===== config.mk =====
export PLATFORM = ihp-sg13g2
export DESIGN_NAME = damage_stun_manager
export DESIGN_NICKNAME = d
export VERILOG_FILES = /design/src/rtl/damage_stun_manager.sv
export SDC_FILE = /design/constraint.sdc
export NUM_CORES = 1
export LEC_CHECK = 0
export ABC_CLOCK_PERIOD_IN_PS = 1400
export BUFFER_PORTS_ARGS = -buffer_cell sg13g2_buf_4
export CAP_MARGIN = 20
export CORE_UTILIZATION = 50
export CTS_CLUSTER_DIAMETER = 40
export DETAILED_ROUTE_END_ITERATION = 8
export PLACE_DENSITY = 0.7
export SYNTH_ARGS = -nofsm -noshare
export SYNTH_HDL_FRONTEND = slang
export SYNTH_SLANG_ARGS = --single-unit

===== constraint.sdc =====
create_clock -name clk -period 1.4 [get_ports clk]
set_input_delay 0.21 -clock clk [delete_from_list [all_inputs] [get_ports clk]]
set_output_delay 0.21 -clock clk [all_outputs]
set_load 0.005 [all_outputs]

===== src/rtl/damage_stun_manager.sv =====
// damage_stun_manager
// Converts edge-qualified hit/block frame-state codes from the hit checker
// into health deductions and frame-based stun countdowns, and runs the round
// flow IDLE -> FIGHT -> KO -> OVER.
// Optional feature macro: CHIP_DAMAGE_EN (blocked hits also remove 1 health).
module damage_stun_manager #(
    parameter logic [3:0] MAX_HEALTH       = 4'd3,
    parameter logic [3:0] HIT_DAMAGE       = 4'd1,
    parameter logic [5:0] HITSTUN_FRAMES   = 6'd30,
    parameter logic [5:0] BLOCKSTUN_FRAMES = 6'd15,
    parameter logic [7:0] KO_HOLD_FRAMES   = 8'd120
) (
    input  logic       clk,
    input  logic       rst_n,
    input  logic       frame_tick,
    input  logic       round_start,
    input  logic [1:0] char1_frame_state,
    input  logic [1:0] char2_frame_state,
    output logic [3:0] char1_health,
    output logic [3:0] char2_health,
    output logic       char1_stun,
    output logic       char2_stun,
    output logic       char1_stun_block,
    output logic       char2_stun_block,
    output logic       round_active,
    output logic       ko_flag,
    output logic [1:0] winner
);

    typedef enum logic [1:0] {S_IDLE, S_FIGHT, S_KO, S_OVER} state_t;

    state_t      state_q, state_d;
    logic [1:0]  prev1_q, prev1_d, prev2_q, prev2_d;
    logic [3:0]  h1_q, h1_d, h2_q, h2_d;
    logic [5:0]  cnt1_q, cnt1_d, cnt2_q, cnt2_d;
    logic        blk1_q, blk1_d, blk2_q, blk2_d;
    logic        stun1_q, stun1_d, stun2_q, stun2_d;
    logic [7:0]  ko_cnt_q, ko_cnt_d;
    logic        active_q, active_d, ko_q, ko_d;
    logic [1:0]  winner_q, winner_d;

    logic        hit1, hit2, blkev1, blkev2, take1, take2, restart;

    // Health minus damage using a 5-bit intermediate; underflow clamps to 0.
    function automatic logic [3:0] sub_sat(input logic [3:0] h, input logic [3:0] d);
        logic [4:0] diff;
        diff = {1'b0, h} - {1'b0, d};
        return diff[4] ? 4'd0 : diff[3:0];
    endfunction

    // Edge-qualified events: previous sample must be "no hit" (11 counts as 00).
    assign hit1    = (char1_frame_state == 2'b01) && (prev1_q == 2'b00);
    assign blkev1  = (char1_frame_state == 2'b10) && (prev1_q == 2'b00);
    assign hit2    = (char2_frame_state == 2'b01) && (prev2_q == 2'b00);
    assign blkev2  = (char2_frame_state == 2'b10) && (prev2_q == 2'b00);
    // Events only land in FIGHT on a character that is not already stunned.
    assign take1   = (state_q == S_FIGHT) && (cnt1_q == 6'd0);
    assign take2   = (state_q == S_FIGHT) && (cnt2_q == 6'd0);
    assign restart = ((state_q == S_IDLE) || (state_q == S_OVER)) && round_start;

    // Next-state computation for round flow, health and stun countdowns.
    always_comb begin
        state_d  = state_q;
        h1_d     = h1_q;
        h2_d     = h2_q;
        cnt1_d   = cnt1_q;
        cnt2_d   = cnt2_q;
        blk1_d   = blk1_q;
        blk2_d   = blk2_q;
        ko_cnt_d = ko_cnt_q;
        active_d = active_q;
        ko_d     = ko_q;
        winner_d = winner_q;
        prev1_d  = (char1_frame_state == 2'b11) ? 2'b00 : char1_frame_state;
        prev2_d  = (char2_frame_state == 2'b11) ? 2'b00 : char2_frame_state;

        // Stun loads take priority over a coincident frame_tick decrement.
        if (restart) begin
            cnt1_d = 6'd0;
            blk1_d = 1'b0;
        end else if (take1 && hit1) begin
            cnt1_d = HITSTUN_FRAMES;
            blk1_d = 1'b0;
        end else if (take1 && blkev1) begin
            cnt1_d = BLOCKSTUN_FRAMES;
            blk1_d = 1'b1;
        end else if (frame_tick && (cnt1_q != 6'd0)) begin
            cnt1_d = cnt1_q - 6'd1;
            if (cnt1_q == 6'd1) blk1_d = 1'b0;
        end

        if (restart) begin
            cnt2_d = 6'd0;
            blk2_d = 1'b0;
        end else if (take2 && hit2) begin
            cnt2_d = HITSTUN_FRAMES;
            blk2_d = 1'b0;
        end else if (take2 && blkev2) begin
            cnt2_d = BLOCKSTUN_FRAMES;
            blk2_d = 1'b1;
        end else if (frame_tick && (cnt2_q != 6'd0)) begin
            cnt2_d = cnt2_q - 6'd1;
            if (cnt2_q == 6'd1) blk2_d = 1'b0;
        end

        if (take1 && hit1) h1_d = sub_sat(h1_q, HIT_DAMAGE);
`ifdef CHIP_DAMAGE_EN
        else if (take1 && blkev1) h1_d = sub_sat(h1_q, 4'd1);
`endif
        if (take2 && hit2) h2_d = sub_sat(h2_q, HIT_DAMAGE);
`ifdef CHIP_DAMAGE_EN
        else if (take2 && blkev2) h2_d = sub_sat(h2_q, 4'd1);
`endif

        case (state_q)
            S_IDLE, S_OVER: begin
                if (round_start) begin
                    h1_d     = MAX_HEALTH;
                    h2_d     = MAX_HEALTH;
                    winner_d = 2'b00;
                    ko_d     = 1'b0;
                    active_d = 1'b1;
                    state_d  = S_FIGHT;
                end
            end
            S_FIGHT: begin
                if ((h1_d == 4'd0) || (h2_d == 4'd0)) begin
                    winner_d = {h1_d == 4'd0, h2_d == 4'd0};
                    ko_cnt_d = KO_HOLD_FRAMES;
                    ko_d     = 1'b1;
                    active_d = 1'b0;
                    state_d  = S_KO;
                end
            end
            S_KO: begin
                if (ko_cnt_q == 8'd0) begin
                    state_d = S_OVER;
                end else if (frame_tick) begin
                    ko_cnt_d = ko_cnt_q - 8'd1;
                    if (ko_cnt_q == 8'd1) state_d = S_OVER;
                end
            end
            default: state_d = S_IDLE;
        endcase

        stun1_d = (cnt1_d != 6'd0);
        stun2_d = (cnt2_d != 6'd0);
    end

    // State register; reset returns everything to the idle, zero-health state.
    always_ff @(posedge clk or negedge rst_n) begin
        if (!rst_n) begin
            state_q  <= S_IDLE;
            prev1_q  <= 2'b00;
            prev2_q  <= 2'b00;
            h1_q     <= 4'd0;
            h2_q     <= 4'd0;
            cnt1_q   <= 6'd0;
            cnt2_q   <= 6'd0;
            blk1_q   <= 1'b0;
            blk2_q   <= 1'b0;
            stun1_q  <= 1'b0;
            stun2_q  <= 1'b0;
            ko_cnt_q <= 8'd0;
            active_q <= 1'b0;
            ko_q     <= 1'b0;
            winner_q <= 2'b00;
        end else begin
            state_q  <= state_d;
            prev1_q  <= prev1_d;
            prev2_q  <= prev2_d;
            h1_q     <= h1_d;
            h2_q     <= h2_d;
            cnt1_q   <= cnt1_d;
            cnt2_q   <= cnt2_d;
            blk1_q   <= blk1_d;
            blk2_q   <= blk2_d;
            stun1_q  <= stun1_d;
            stun2_q  <= stun2_d;
            ko_cnt_q <= ko_cnt_d;
            active_q <= active_d;
            ko_q     <= ko_d;
            winner_q <= winner_d;
        end
    end

    assign char1_health     = h1_q;
    assign char2_health     = h2_q;
    assign char1_stun       = stun1_q;
    assign char2_stun       = stun2_q;
    assign char1_stun_block = blk1_q;
    assign char2_stun_block = blk2_q;
    assign round_active     = active_q;
    assign ko_flag          = ko_q;
    assign winner           = winner_q;

endmodule

* After elaboration in Yosys (flattened, before gate mapping)
Cells that the tools add are included.
Word-level totals: flip-flop bits (word level) 42, bits in read-only memories 0, memories kept 0, logic and storage cells 124, bits of input ports 8, bits in writable memories 0, bits in latches 0, output and inout bits 16
Operators by class: multiply operators 0, shifts and indexed selects 0, bitwise logic cells 0, $add $sub $neg 5, $lt $le $gt $ge 0, equality and inequality tests 18, reductions and logical operators 39, muxes and demuxes 47, divide/modulo/power cells 0
Operator list (count):
- $mux W6 | 8
- $mux W4 | 8
- $mux W8 | 3
- $reduce_bool A6 Y1 | 4
- $mux W2 | 9
- $pmux W8 S2 | 1
- $reduce_bool A4 Y1 | 4
- $mux W1 | 14
- $logic_and A1 B1 Y1 | 13
- $eq A2 B2 Y1 const B | 6
- $eq A6 B1 Y1 const B | 2
- $logic_not A6 Y1 | 2
- $sub A6 B1 Y6 const B | 2
- $sub A4 B1 Y5 const B | 2
- $eq A8 B1 Y1 const B | 1
- $logic_not A4 Y1 | 2
- $logic_not A8 Y1 | 1
- $reduce_and A4 Y1 | 2
- $sub A8 B1 Y8 const B | 1
- $eq A2 B1 Y1 const B | 3
- $logic_not A2 Y1 | 3
- $ne A2 B2 Y1 const B | 3
- $ne A3 B3 Y1 const B | 2
- $pmux W2 S3 | 1
- 8 further kinds | 12

* Longest topological paths before layout
Gate-level depths: netlist (run 1).
depth after elaboration 8, depth in mapped cells 7

* Worst setup path before layout (run 1)
Ideal clock, no wire load.
path type reg2reg, start point reg state_q[0], end point reg ko_cnt_q[1], arrival time 1133 ps, data required time 1281 ps, path slack 148 ps, cell stages (with the launch flop) 7, path through dfrbpq_1 > nor2b_2 > nand4_1 > o21ai_1 > a22oi_1 > buf_4 > a21o_1
On the way: cells in the longest elaborated chain, start to end 8
Ends and longest elaborated chain:
- start: declaration | line 32 | state_t state_q, state_d;
- start signal: assignment | line 169 | state_q <= state_d;
- $eq A2 B1 Y1 | line 57, 58, 115
- $logic_and A1 B1 Y1 (on tied branches) | line 57, 58
- $logic_and A1 B1 Y1 (on tied branches) | line 106, 110
- $mux W4 (on tied branches) | line 106, 110
- $logic_not A4 Y1 | line 127 | if ((h1_d == 4'd0) || (h2_d == 4'd0)) begin
- $logic_or A1 B1 Y1 | line 127
- $ne A2 B1 Y1 (no source line)
- $reduce_and A4 Y1 (no source line)
- end signal: assignment | line 180 | ko_cnt_q <= ko_cnt_d;
- end: declaration | line 38 | logic [7:0] ko_cnt_q, ko_cnt_d;
Parallel ways exist; a longest one is shown, timed or not. A chain may end at the register's enable or synchronous reset.

* Worst setup path in the final report (run 1)
start point reg state_q[0], end point reg h1_q[1], in the netlist char1_health[1]
On the way: cells in the longest elaborated chain, start to end 6
Ends and longest elaborated chain:
- $eq A2 B1 Y1 | line 57 | assign take1 = (state_q == S_FIGHT) && (cnt1_q == 6'd0);
- $logic_and A1 B1 Y1 | line 57
- $logic_and A1 B1 Y1 | line 106 | if (take1 && hit1) h1_d = sub_sat(h1_q, HIT_DAMAGE);
- $mux W4 | line 106
- $mux W4 | line 117 | if (round_start) begin
- $mux W4 (*) | line 115 | case (state_q)
- via h1_d[1] | line 34 | logic [3:0] h1_q, h1_d, h2_q, h2_d;
- end signal: assignment | line 156 | h1_q <= 4'd0;
- end signal: assignment | line 172 | h1_q <= h1_d;
- end: declaration | line 34
The timed path passes the listed nets; every way through them passes the cells marked *.

==> results.tsv, run 1 <==
stage	metric	value	unit
status	outcome	completed	
floorplanning	die_h	126.0	µm
worst_hold_path	hold_path_class	in -> reg	
critical_path	path_buf_inv	2	
cells_and_area	antenna_cells	0	
floorplanning	pin_count	24	
clock_network	cts-buffers-inserted	9	
clock_network	clk_pin_slew	0.05	ns
synthesis	ys_ff_latch	42	
critical_path	path_max_fanout	5	
route	drc_errors	0	
route	drtIter0Drc	107	
sta	worst_slew_pin_slew	0.3357	ns
synthesis	yosys_warnings	1	
sta	relSlewSlack	86.61	%
job	drv_cap	0	
sta	timing.fmax	768.2	MHz
grt	grt_max_degree	9	
placed_design	numPortBuffers	23	
route	wl	7.394	mm
placed_design	dp_cells	311	
floorplanning	rows	23	
sta	drv_fanout	0	
clock_network	clk_latency	0.23	ns
clock_network	cts-hold-fix-buffers	0	
critical_path	cp_top_family	simple AND/OR/NAND/NOR gates	
route	avgViaCountPerCell	6.149	
synthesis	seq_area_frac_synth	49.65	%
cells_and_area	syn2layout_area_growth	16.02	%
sta	rsz0062_at_grt	yes	
floorplanning	dieArea	15890	µm²
grt	grt_pass1_vias	2071	
critical_path	endpoint_kind	flip-flop	
clock_network	clockBufferDepth	2	
placed_design	hpwl	5.632	mm
sta	hold_violations	0	
synthesis	synthCells	265	
cells_and_area	fin_nets	332	
placed_design	place.gp.congestion	0.4575	
sta	finalSetupViolCount	0	
clock_network	cts-root-buf	buf_4	
clock_network	clock_sinks	42	
synthesis	syn_area_per_cell	15.64	µm²
grt	grt_antenna_before_repair	0	
synthesis	ys_types	29	
clock_network	cts-htree-levels	3	
floorplanning	core	7887	µm²
power_and_ir_drop	power_density	799.0	nW/µm²
route	dr.pass1.iters	4	
power_and_ir_drop	cellLeakagePower	214.4	nW
route	dr_total_vias	2017	
critical_path	cp_data_arrival_time	1.41	ns
critical_path	crit_type	reg -> reg	
critical_path	cp_slowest_cell	nor4_1	
critical_path	critPathMostFrequentCell	buf_1	
sta	maxSlewViolCount	0	
critical_path	slowest_delay	0.24	ns
route	drt-wirelength-per-cell	22.54	µm
grt	grt_pass1_wl	12.08	mm
synthesis	syn-num-nets	273	
floorplanning	start_util	52.54	%
route	ant_nets	0	
floorplanning	dieWidth	126.0	µm
grt	track_usage	6.768	%
synthesis	synth_top_flop_cell	dfrbpq_1	
grt	overflow	0	
sta	fin_crit_sh	92.98	%
cells_and_area	layout.cells.non_filler	328	
synthesis	netlist_area	4144	µm²
sta	finalClockSkew	0.009635	ns
floorplanning	nWellTaps	0	
power_and_ir_drop	irDropWorstVdd	0.01202	V
critical_path	worstPathRequired	1.51	ns
critical_path	worst_setup_path_start_kind	flip-flop	
critical_path	cp_cell_sequence	nor2b_2 -> nand4_1 -> buf_1 -> nor4_1 -> buf_1 -> o21ai_1 -> nand3_1	
sta	period_needed	1.302	ns
cells_and_area	drive_above_1_share	11.59	%
clock_network	cts_tree	done	
sta	final.setup.tns	0	ns
## logic make-up (layout without fill, tap and decap cells)
| family | count (synthesis) | count (layout) | share of synthesized area [%] |
|---|---|---|---|
| AOI/OAI and AO/OA | 59 | 59 | 14.40 |
| xor gates and xnor gates | 2 | 2 | 0.7006 |
| buffers and inverters | 25 | 88 | 4.160 |
| DFF | 42 | 42 | 49.65 |
| and+or+nand+nor | 134 | 134 | 29.77 |
| muxes | 3 | 3 | 1.314 |
## registers in the layout, indices dropped and copies added (netlist names), 2 cells and up
name	flops
cnt2_q	6
prev1_q	2
char1_health	4
cnt1_q	6
state_q	2
ko_cnt_q	8
char2_health	4
prev2_q	2
winner	2
## cell usage after synthesis (2+ instances only)
cell type,instances,share of area (%)
nor2_1,17,3.0
xnor2_1,2,0.70
or3_1,5,1.5
nand3_1,13,2.8
and2_1,12,2.6
a21oi_1,21,4.6
mux2_1,3,1.3
inv_1,18,2.4
nor3_1,16,3.5
nand2b_1,14,3.1
buf_1,5,0.88
and3_1,2,0.61
a21o_1,8,2.5
nand4_1,5,1.3
nand3b_1,2,0.61
nor4_1,10,2.6
nor2b_1,9,2.0
dfrbpq_1,42,50
nand2_1,21,3.7
or2_1,4,0.88
a221oi_1,4,1.4
a22oi_1,6,1.6
o21ai_1,20,4.4
## report_power, final
group | switching (mW) | internal, mW | total (mW)
logic | 0.557 | 0.527 | 1.08
registers | 0.199 | 2.03 | 2.23
clock network | 0.275 | 0.249 | 0.524
total | 1.03 | 2.81 | 3.84
## cells in the final DEF (no fill, tap or decap), drive strengths merged
cell type  synthesis  layout
o21ai             20      20
a22oi              6       6
inv               18      24
a221oi             4       4
nand2             21      21
nand2b            14      14
nand4              5       5
or4                1       1
or3                5       5
nor4              11      11
a21oi             21      21
and4               1       1
a21o               8       8
buf                7      64
xnor2              2       2
nand3             13      13
dfrbpq            42      42
nor2b             10      10
or2                4       4
and2              12      12
nand3b             2       2
nor2              17      17
and3               2       2
nor3              16      16
mux2               3       3
## layer usage
metal | up-vias | routed length (µm) | track usage [%]
Metal4 | 0 | 93 | 0
Metal5 | - | 0 | 0
Metal3 | 22 | 3383 | 10.92
Metal2 | 900 | 3918 | 16.85
Metal1 | 1095 | - | -
## stage by stage
stage / worst slack (ns) / instance area, µm² / hold WS (ns) / total power [mW] / utilization (%)
floorplan: 0.1477 / 4144 / 0.2713 / 2.899 / -
global placement: 0.1298 / 4625 / 0.2814 / 3.312 / 58.64
detailed placement: 0.05985 / 4625 / 0.2873 / 3.323 / 58.64
CTS: 0.08884 / 4788 / 0.1358 / 3.849 / 60.71
global route: -0.001410 / 4808 / 0.1313 / 4.071 / 60.96
finish: 0.09823 / 4808 / 0.1470 / 3.842 / 60.96
## worst paths after layout
path	start	slack, ns	end	cells past startpoint
hold reg to reg	ko_flag	0.30	ko_flag	2
setup / recovery	state_q[0]	0.1	char1_health[1]	7
min in group asynchronous	rst_n	0.20	ko_cnt_q[1]	1
hold / removal	char1_frame_state[0]	0.15	prev1_q[1]	2
setup reg to reg	state_q[0]	0.1	char1_health[1]	7
max in group asynchronous	rst_n	0.81	winner[1]	3
## timing repair
item,CTS,global route
resized for setup,0,2
endpoints found under the setup margin,0,6
setup buffers,0,2
endpoints found under the hold margin,0,0
## cell type report
cell class	instances	area, µm²
repair buffers	55	571.5
clock inverters	6	32.66
inverters	18	97.98
multi-input cells	198	1918
fillers	440	3079
clock buffers	9	130.6
flip-flops and latches	42	2058
Note: power is estimated with default switching activity, not from simulation.
==> inputs of run 2 (changes only) <==
CELL_PAD_IN_SITES_DETAIL_PLACEMENT = 0   (was default)
CELL_PAD_IN_SITES_GLOBAL_PLACEMENT = 1   (was default)
CORE_UTILIZATION = 47   (was 50)
PLACE_DENSITY = 0.81   (was 0.7)
SETUP_SLACK_MARGIN = 0.5   (was default)
==> results.tsv, run 2 (synthesis gave the netlist of run 1 again) <==
stage	metric	value	unit	change
critical_path	path_buf_inv	1		-1
sta	whs	0.1238	ns	-0.02320 ns
critical_path	worstRegToRegCells	6		-1
grt	overflow	0		unchanged
route	top_layer	Metal5		
critical_path	worstPathRequired	1.52	ns	about the same
critical_path	timing.rr.start	cnt2_q[5]		
worst_hold_path	min_from	char1_frame_state[0]		
clock_network	clockBufferDepth	2		unchanged
critical_path	slowest_delay	0.19	ns	-0.05 ns
placed_design	placed_area	4672	µm²	+1.0%
cells_and_area	reg_top3	ko_cnt_q: 8 flops, cnt1_q: 6 flops, cnt2_q: 6 flops		
clock_network	cts-root-buf	buf_4		
sta	period_needed	1.188	ns	-0.1138 ns
floorplanning	nWellTaps	0		unchanged
clock_network	clock_sinks	42		unchanged
route	dr.pass1.iters	4		unchanged
sta	worst_slew_pin_slew	0.2830	ns	-0.05266 ns
sta	relSlewSlack	88.71	%	+2.1 points
power_and_ir_drop	cellLeakagePower	228.5	nW	+6.6%
cells_and_area	drive_above_1_share	23.35	%	+12 points
route	drtIter0Drc	134		+25%
critical_path	cp_top_family	compound AO/OA/AOI/OAI gates		
route	wl	8.008	mm	+8.3%
floorplanning	core	8491	µm²	+7.7%
worst_hold_path	min_to	prev1_q[1]		
cells_and_area	mostFrequentLayoutCell	buf_1		
floorplanning	start_util	48.80	%	-3.7 points
clock_network	clk_latency	0.24	ns	about the same
route	wl_metal2	4.250	mm	+8.5%
route	dr_wl_metal4	169	µm	+82%
placed_design	hpwl	5.759	mm	+2.2%
critical_path	crit_type	reg -> reg		
critical_path	endpoint_kind	flip-flop		
grt	grt_antenna_before_repair	0		unchanged
status	outcome	completed		
cells_and_area	top_register	ko_cnt_q		
power_and_ir_drop	power_density	781.5	nW/µm²	-2.2%
worst_hold_path	hold_depth	2		unchanged
power_and_ir_drop	irDropWorstVdd	0.006262	V	-48%
cells_and_area	fin_nets	368		+11%
grt	grt_pass1_vias	2190		+5.7%
floorplanning	die_h	128.9	µm	+2.3%
sta	drv_fanout	0		unchanged
critical_path	cp_data_arrival_time	1.31	ns	-0.10 ns
route	drt-wirelength-per-cell	22.00	µm	-2.4%
sta	hold_violations	0		unchanged
critical_path	r2r_slack	0.21	ns	+0.11 ns
sta	maxSlewViolCount	0		unchanged
critical_path	path_depth	6		-1
grt	grt_max_degree	9		unchanged
route	route.metal3.wl	3.581	mm	+5.9%
clock_network	cts-hold-fix-buffers	0		unchanged
cells_and_area	antenna_cells	0		unchanged
route	ant_nets	0		unchanged
cells_and_area	final_area	5305	µm²	+10%
placed_design	numPortBuffers	23		unchanged
floorplanning	pin_count	24		unchanged
route	drc_errors	0		unchanged
floorplanning	dieArea	16620	µm²	+4.6%
critical_path	r2r-end	ko_cnt_q[7]		
route	dr_total_vias	2198		+9.0%
job	drv_cap	0		unchanged
grt	grt_pass1_wl	13.14	mm	+8.8%
sta	finalSetupViolCount	0		unchanged
floorplanning	rows	24		+4.3%
sta	timing.fmax	841.8	MHz	+9.6%
cells_and_area	final_cell_mix	54 x buf_1, 33 x buf_4, 30 x dfrbpq_1		
clock_network	clk_pin_slew	0.05	ns	about the same
route	avgViaCountPerCell	6.038		-1.8%
clock_network	cts-buffers-inserted	9		unchanged
worst_hold_path	hold_path_class	in -> reg		
grt	track_usage	7.131	%	+0.36 points
sta	rsz0062_at_grt	yes		
clock_network	cts-htree-levels	3		unchanged
placed_design	place.gp.congestion	0.4568		-0.15%
sta	finalClockSkew	0.007530	ns	-0.002104 ns
critical_path	worst_setup_path_start_kind	flip-flop		
floorplanning	dieWidth	128.9	µm	+2.3%
critical_path	cp_cell_sequence	nor4_2 -> nand4_1 -> o21ai_1 -> a22oi_1 -> buf_2 -> a21o_1		
clock_network	cts_tree	done		
critical_path	path_max_fanout	6		+1
cells_and_area	largest_reg_flops	8		unchanged
critical_path	cp_slowest_cell	dfrbpq_2		
cells_and_area	syn2layout_area_growth	28.02	%	
sta	fin_crit_sh	84.85	%	-8.1 points
cells_and_area	fill_cells	459		+4.3%
sta	final.setup.tns	0	ns	unchanged
## run 2: cell count changes in the layout (fill, tap and decap cells not counted), sizes merged
cell  before  now
buf       64  100
## run 2: area by class of cell
cell class                 count  area, µm²  area share (%)
clock buffer                   9      130.6           2.462
clock inverter                 6      32.66          0.6156
multi-input combinational    198       2048           38.61
timing repair buffer          91      916.3           17.27
inverter                      18      97.98           1.847
sequential                    42       2079           39.19
## run 2: worst max-delay path by stage
stage	slack, ns	from	endpoint
after floorplan	0.20	state_q[0]	ko_cnt_q[1]
after global placement	0.13	char1_frame_state[0]	ko_cnt_q[1]
after detailed placement	0.11	char1_frame_state[0]	ko_cnt_q[7]
after CTS	0.20	cnt2_q[5]	ko_cnt_q[7]
after global routing	0.08	cnt2_q[5]	ko_cnt_q[6]
final	0.21	cnt2_q[5]	ko_cnt_q[7]
## run 2: power by group
| part | total (mW) | switching [mW] | internal (mW) |
|---|---|---|---|
| Sequential | 2.24 | 0.189 | 2.05 |
| Clock | 0.535 | 0.286 | 0.249 |
| Combinational | 1.37 | 0.685 | 0.683 |
## run 2: timing repair
action | CTS | global route
gates resized for setup | 30 | 15
setup buffers | 31 | 8
setup endpoints to repair | 37 | 37
pin swaps | 21 | 20
## run 2: routing by layer
| layer | global-route usage [%] | vias up |
|---|---|---|
| Metal3 | 11.64 | 40 |
| Metal1 | - | 1175 |
| Metal5 | 0 | - |
| Metal4 | 0.02873 | 3 |
| Metal2 | 17.52 | 980 |
## run 2: metrics by stage
stage / utilization (%) / power (mW) / setup WS [ns] / cells
after floorplan: - / 2.930 / 0.1975 / 265
after global placement: 55.02 / 3.351 / 0.1300 / 310
after detailed placement: 55.02 / 3.360 / 0.1091 / 310
after CTS: 61.28 / 4.071 / 0.1952 / 356
after global routing: 62.48 / 4.395 / 0.08351 / 364
final: 62.48 / 4.146 / 0.2121 / 364
==> inputs of run 3 (changes only) <==
ABC_CLOCK_PERIOD_IN_PS = 1000   (was 1400)
CORE_UTILIZATION = 42   (was 47)
PLACE_DENSITY = 0.76   (was 0.81)
clock period = 1 ns   (was 1.4 ns; I/O delays follow)
==> results.tsv, run 3 (synthesis gave the netlist of run 1 again) <==
stage	metric	value	unit	change
status	outcome	finished with violations		
status	violations	negative setup slack		
floorplanning	pin_count	24		unchanged
worst_hold_path	min_from	char1_frame_state[1]		
sta	finalClockSkew	0.005844	ns	-0.001686 ns
cells_and_area	syn2layout_area_growth	48.34	%	
floorplanning	nWellTaps	0		unchanged
grt	grt_antenna_before_repair	0		unchanged
placed_design	numPortBuffers	23		unchanged
sta	relSlewSlack	90.63	%	+1.9 points
cells_and_area	final_cell_mix	101 x buf_1, 25 x buf_8, 25 x buf_2		
critical_path	worstPathRequired	1.12	ns	-0.40 ns
grt	grt_pass1_wl	14.70	mm	+12%
critical_path	path_max_fanout	6		unchanged
floorplanning	die_h	134.3	µm	+4.2%
cells_and_area	post-route-util	65.79	%	+3.3 points
placed_design	place.gp.congestion	0.4658		+2.0%
sta	hold_violations	0		unchanged
sta	worst_slew_pin_slew	0.2349	ns	-0.04814 ns
critical_path	crit_type	reg -> reg		
cells_and_area	mostFrequentLayoutCell	buf_1		
clock_network	cts_tree	done		
cells_and_area	drive_above_1_share	28.57	%	+5.2 points
floorplanning	start_util	44.35	%	-4.5 points
critical_path	timing.rr.start	cnt2_q[3]		
clock_network	clockBufferDepth	2		unchanged
worst_hold_path	hold_path_class	in -> reg		
cells_and_area	fill_cells	482		+5.0%
sta	finalSetupViolCount	36		+36
power_and_ir_drop	irDropWorstVdd	0.009558	V	+53%
power_and_ir_drop	power_density	1053	nW/µm²	+35%
route	dr_total_vias	2433		+11%
sta	period_needed	1.164	ns	-0.02372 ns
clock_network	clk_latency	0.23	ns	about the same
sta	timing.fmax	859.0	MHz	+2.0%
cells_and_area	final_area	6147	µm²	+16%
job	drv_cap	0		unchanged
route	drt-wirelength-per-cell	21.21	µm	-3.6%
cells_and_area	largest_reg_flops	8		unchanged
critical_path	crit_start	cnt2_q[3]		
route	dr.pass1.iters	4		unchanged
sta	final.setup.tns	-3.368	ns	-3.368 ns
sta	maxSlewViolCount	0		unchanged
grt	grt_max_degree	9		unchanged
critical_path	endpoint_kind	flip-flop		
placed_design	place_ws	-0.2116	ns	-0.3207 ns
critical_path	cp_data_arrival_time	1.28	ns	-0.03 ns
sta	whs	0.08571	ns	-0.03806 ns
route	drtIter0Drc	136		+1.5%
grt	grt_pass1_vias	2449		+12%
placed_design	placed_area	5244	µm²	+12%
placed_design	hpwl	6.775	mm	+18%
clock_network	clk_pin_slew	0.05	ns	about the same
sta	rsz0062_at_grt	yes		
grt	overflow	0		unchanged
power_and_ir_drop	fin_total_pwr	6.473	mW	+56%
route	avgViaCountPerCell	5.606		-7.2%
sta	fin_crit_sh	116.4	%	+32 points
cells_and_area	layout.cells.non_filler	434		+19%
cells_and_area	top_register	ko_cnt_q		
clock_network	cts-buffers-inserted	9		unchanged
power_and_ir_drop	cellLeakagePower	241.8	nW	+5.8%
critical_path	worst_setup_path_start_kind	flip-flop		
floorplanning	rows	25		+4.2%
floorplanning	dieWidth	134.3	µm	+4.2%
route	wl	9.206	mm	+15%
cells_and_area	fin_nets	438		+19%
route	ant_nets	0		unchanged
sta	drv_fanout	0		unchanged
clock_network	cts-root-buf	buf_4		
clock_network	clock_sinks	42		unchanged
cells_and_area	reg_top3	ko_cnt_q: 8 flops, cnt1_q: 6 flops, cnt2_q: 6 flops		
placed_design	dp_cells	382		+23%
sta	fin_ws	-0.1642	ns	-0.3763 ns
floorplanning	core	9344	µm²	+10%
floorplanning	dieArea	18040	µm²	+8.6%
clock_network	cts-htree-levels	3		unchanged
grt	track_usage	7.237	%	+0.11 points
cells_and_area	antenna_cells	0		unchanged
route	drc_errors	0		unchanged
run 3: worst paths after layout:
kind / cells after the start / to / slack (ns)
min in group asynchronous: 1 / ko_cnt_q[6] / 0.14
setup reg to reg: 6 / ko_cnt_q[1] / -0.16
max in group asynchronous: 3 / char1_health[1] / 0.54
hold reg to reg: 2 / round_active / 0.32
hold / removal: 2 / prev1_q[0] / 0.09
setup / recovery: 6 / ko_cnt_q[1] / -0.16
run 3: power by group:
| group | internal [mW] | switching, mW |
|---|---|---|
| clock network | 0.349 | 0.409 |
| logic | 1.43 | 1.17 |
| registers | 2.89 | 0.228 |
run 3: final cells by class:
type	instances	area [µm²]	share of cell area (%)
inverters	18	97.98	1.594
clock buffers	9	130.6	2.125
clock inverters	6	32.66	0.5313
multi-input cells	198	2099	34.15
flip-flops and latches	42	2092	34.03
repair buffers	161	1695	27.57
run 3: worst max-delay path: stages, from the launching register on:
cell,delay (ns)
dfrbpq_2,0.20
nor4_2,0.16
nand4_1,0.14
o21ai_1,0.17
a22oi_1,0.15
buf_4,0.13
a21o_1,0.11
run 3: timing repair:
item | in CTS | in global routing
pin swaps | 29 | 20
resized for setup | 56 | 28
setup buffers | 19 | 18
hold buffers | 0 | 0
endpoints found under the setup margin | 54 | 54
run 3: per-layer routing:
metal,GRT usage (%),vias up,wire length [µm]
Metal2,17.34,1080,4682
Metal4,0.1304,0,238
Metal5,0,-,0
Metal1,-,1307,-
Metal3,12.07,46,4285
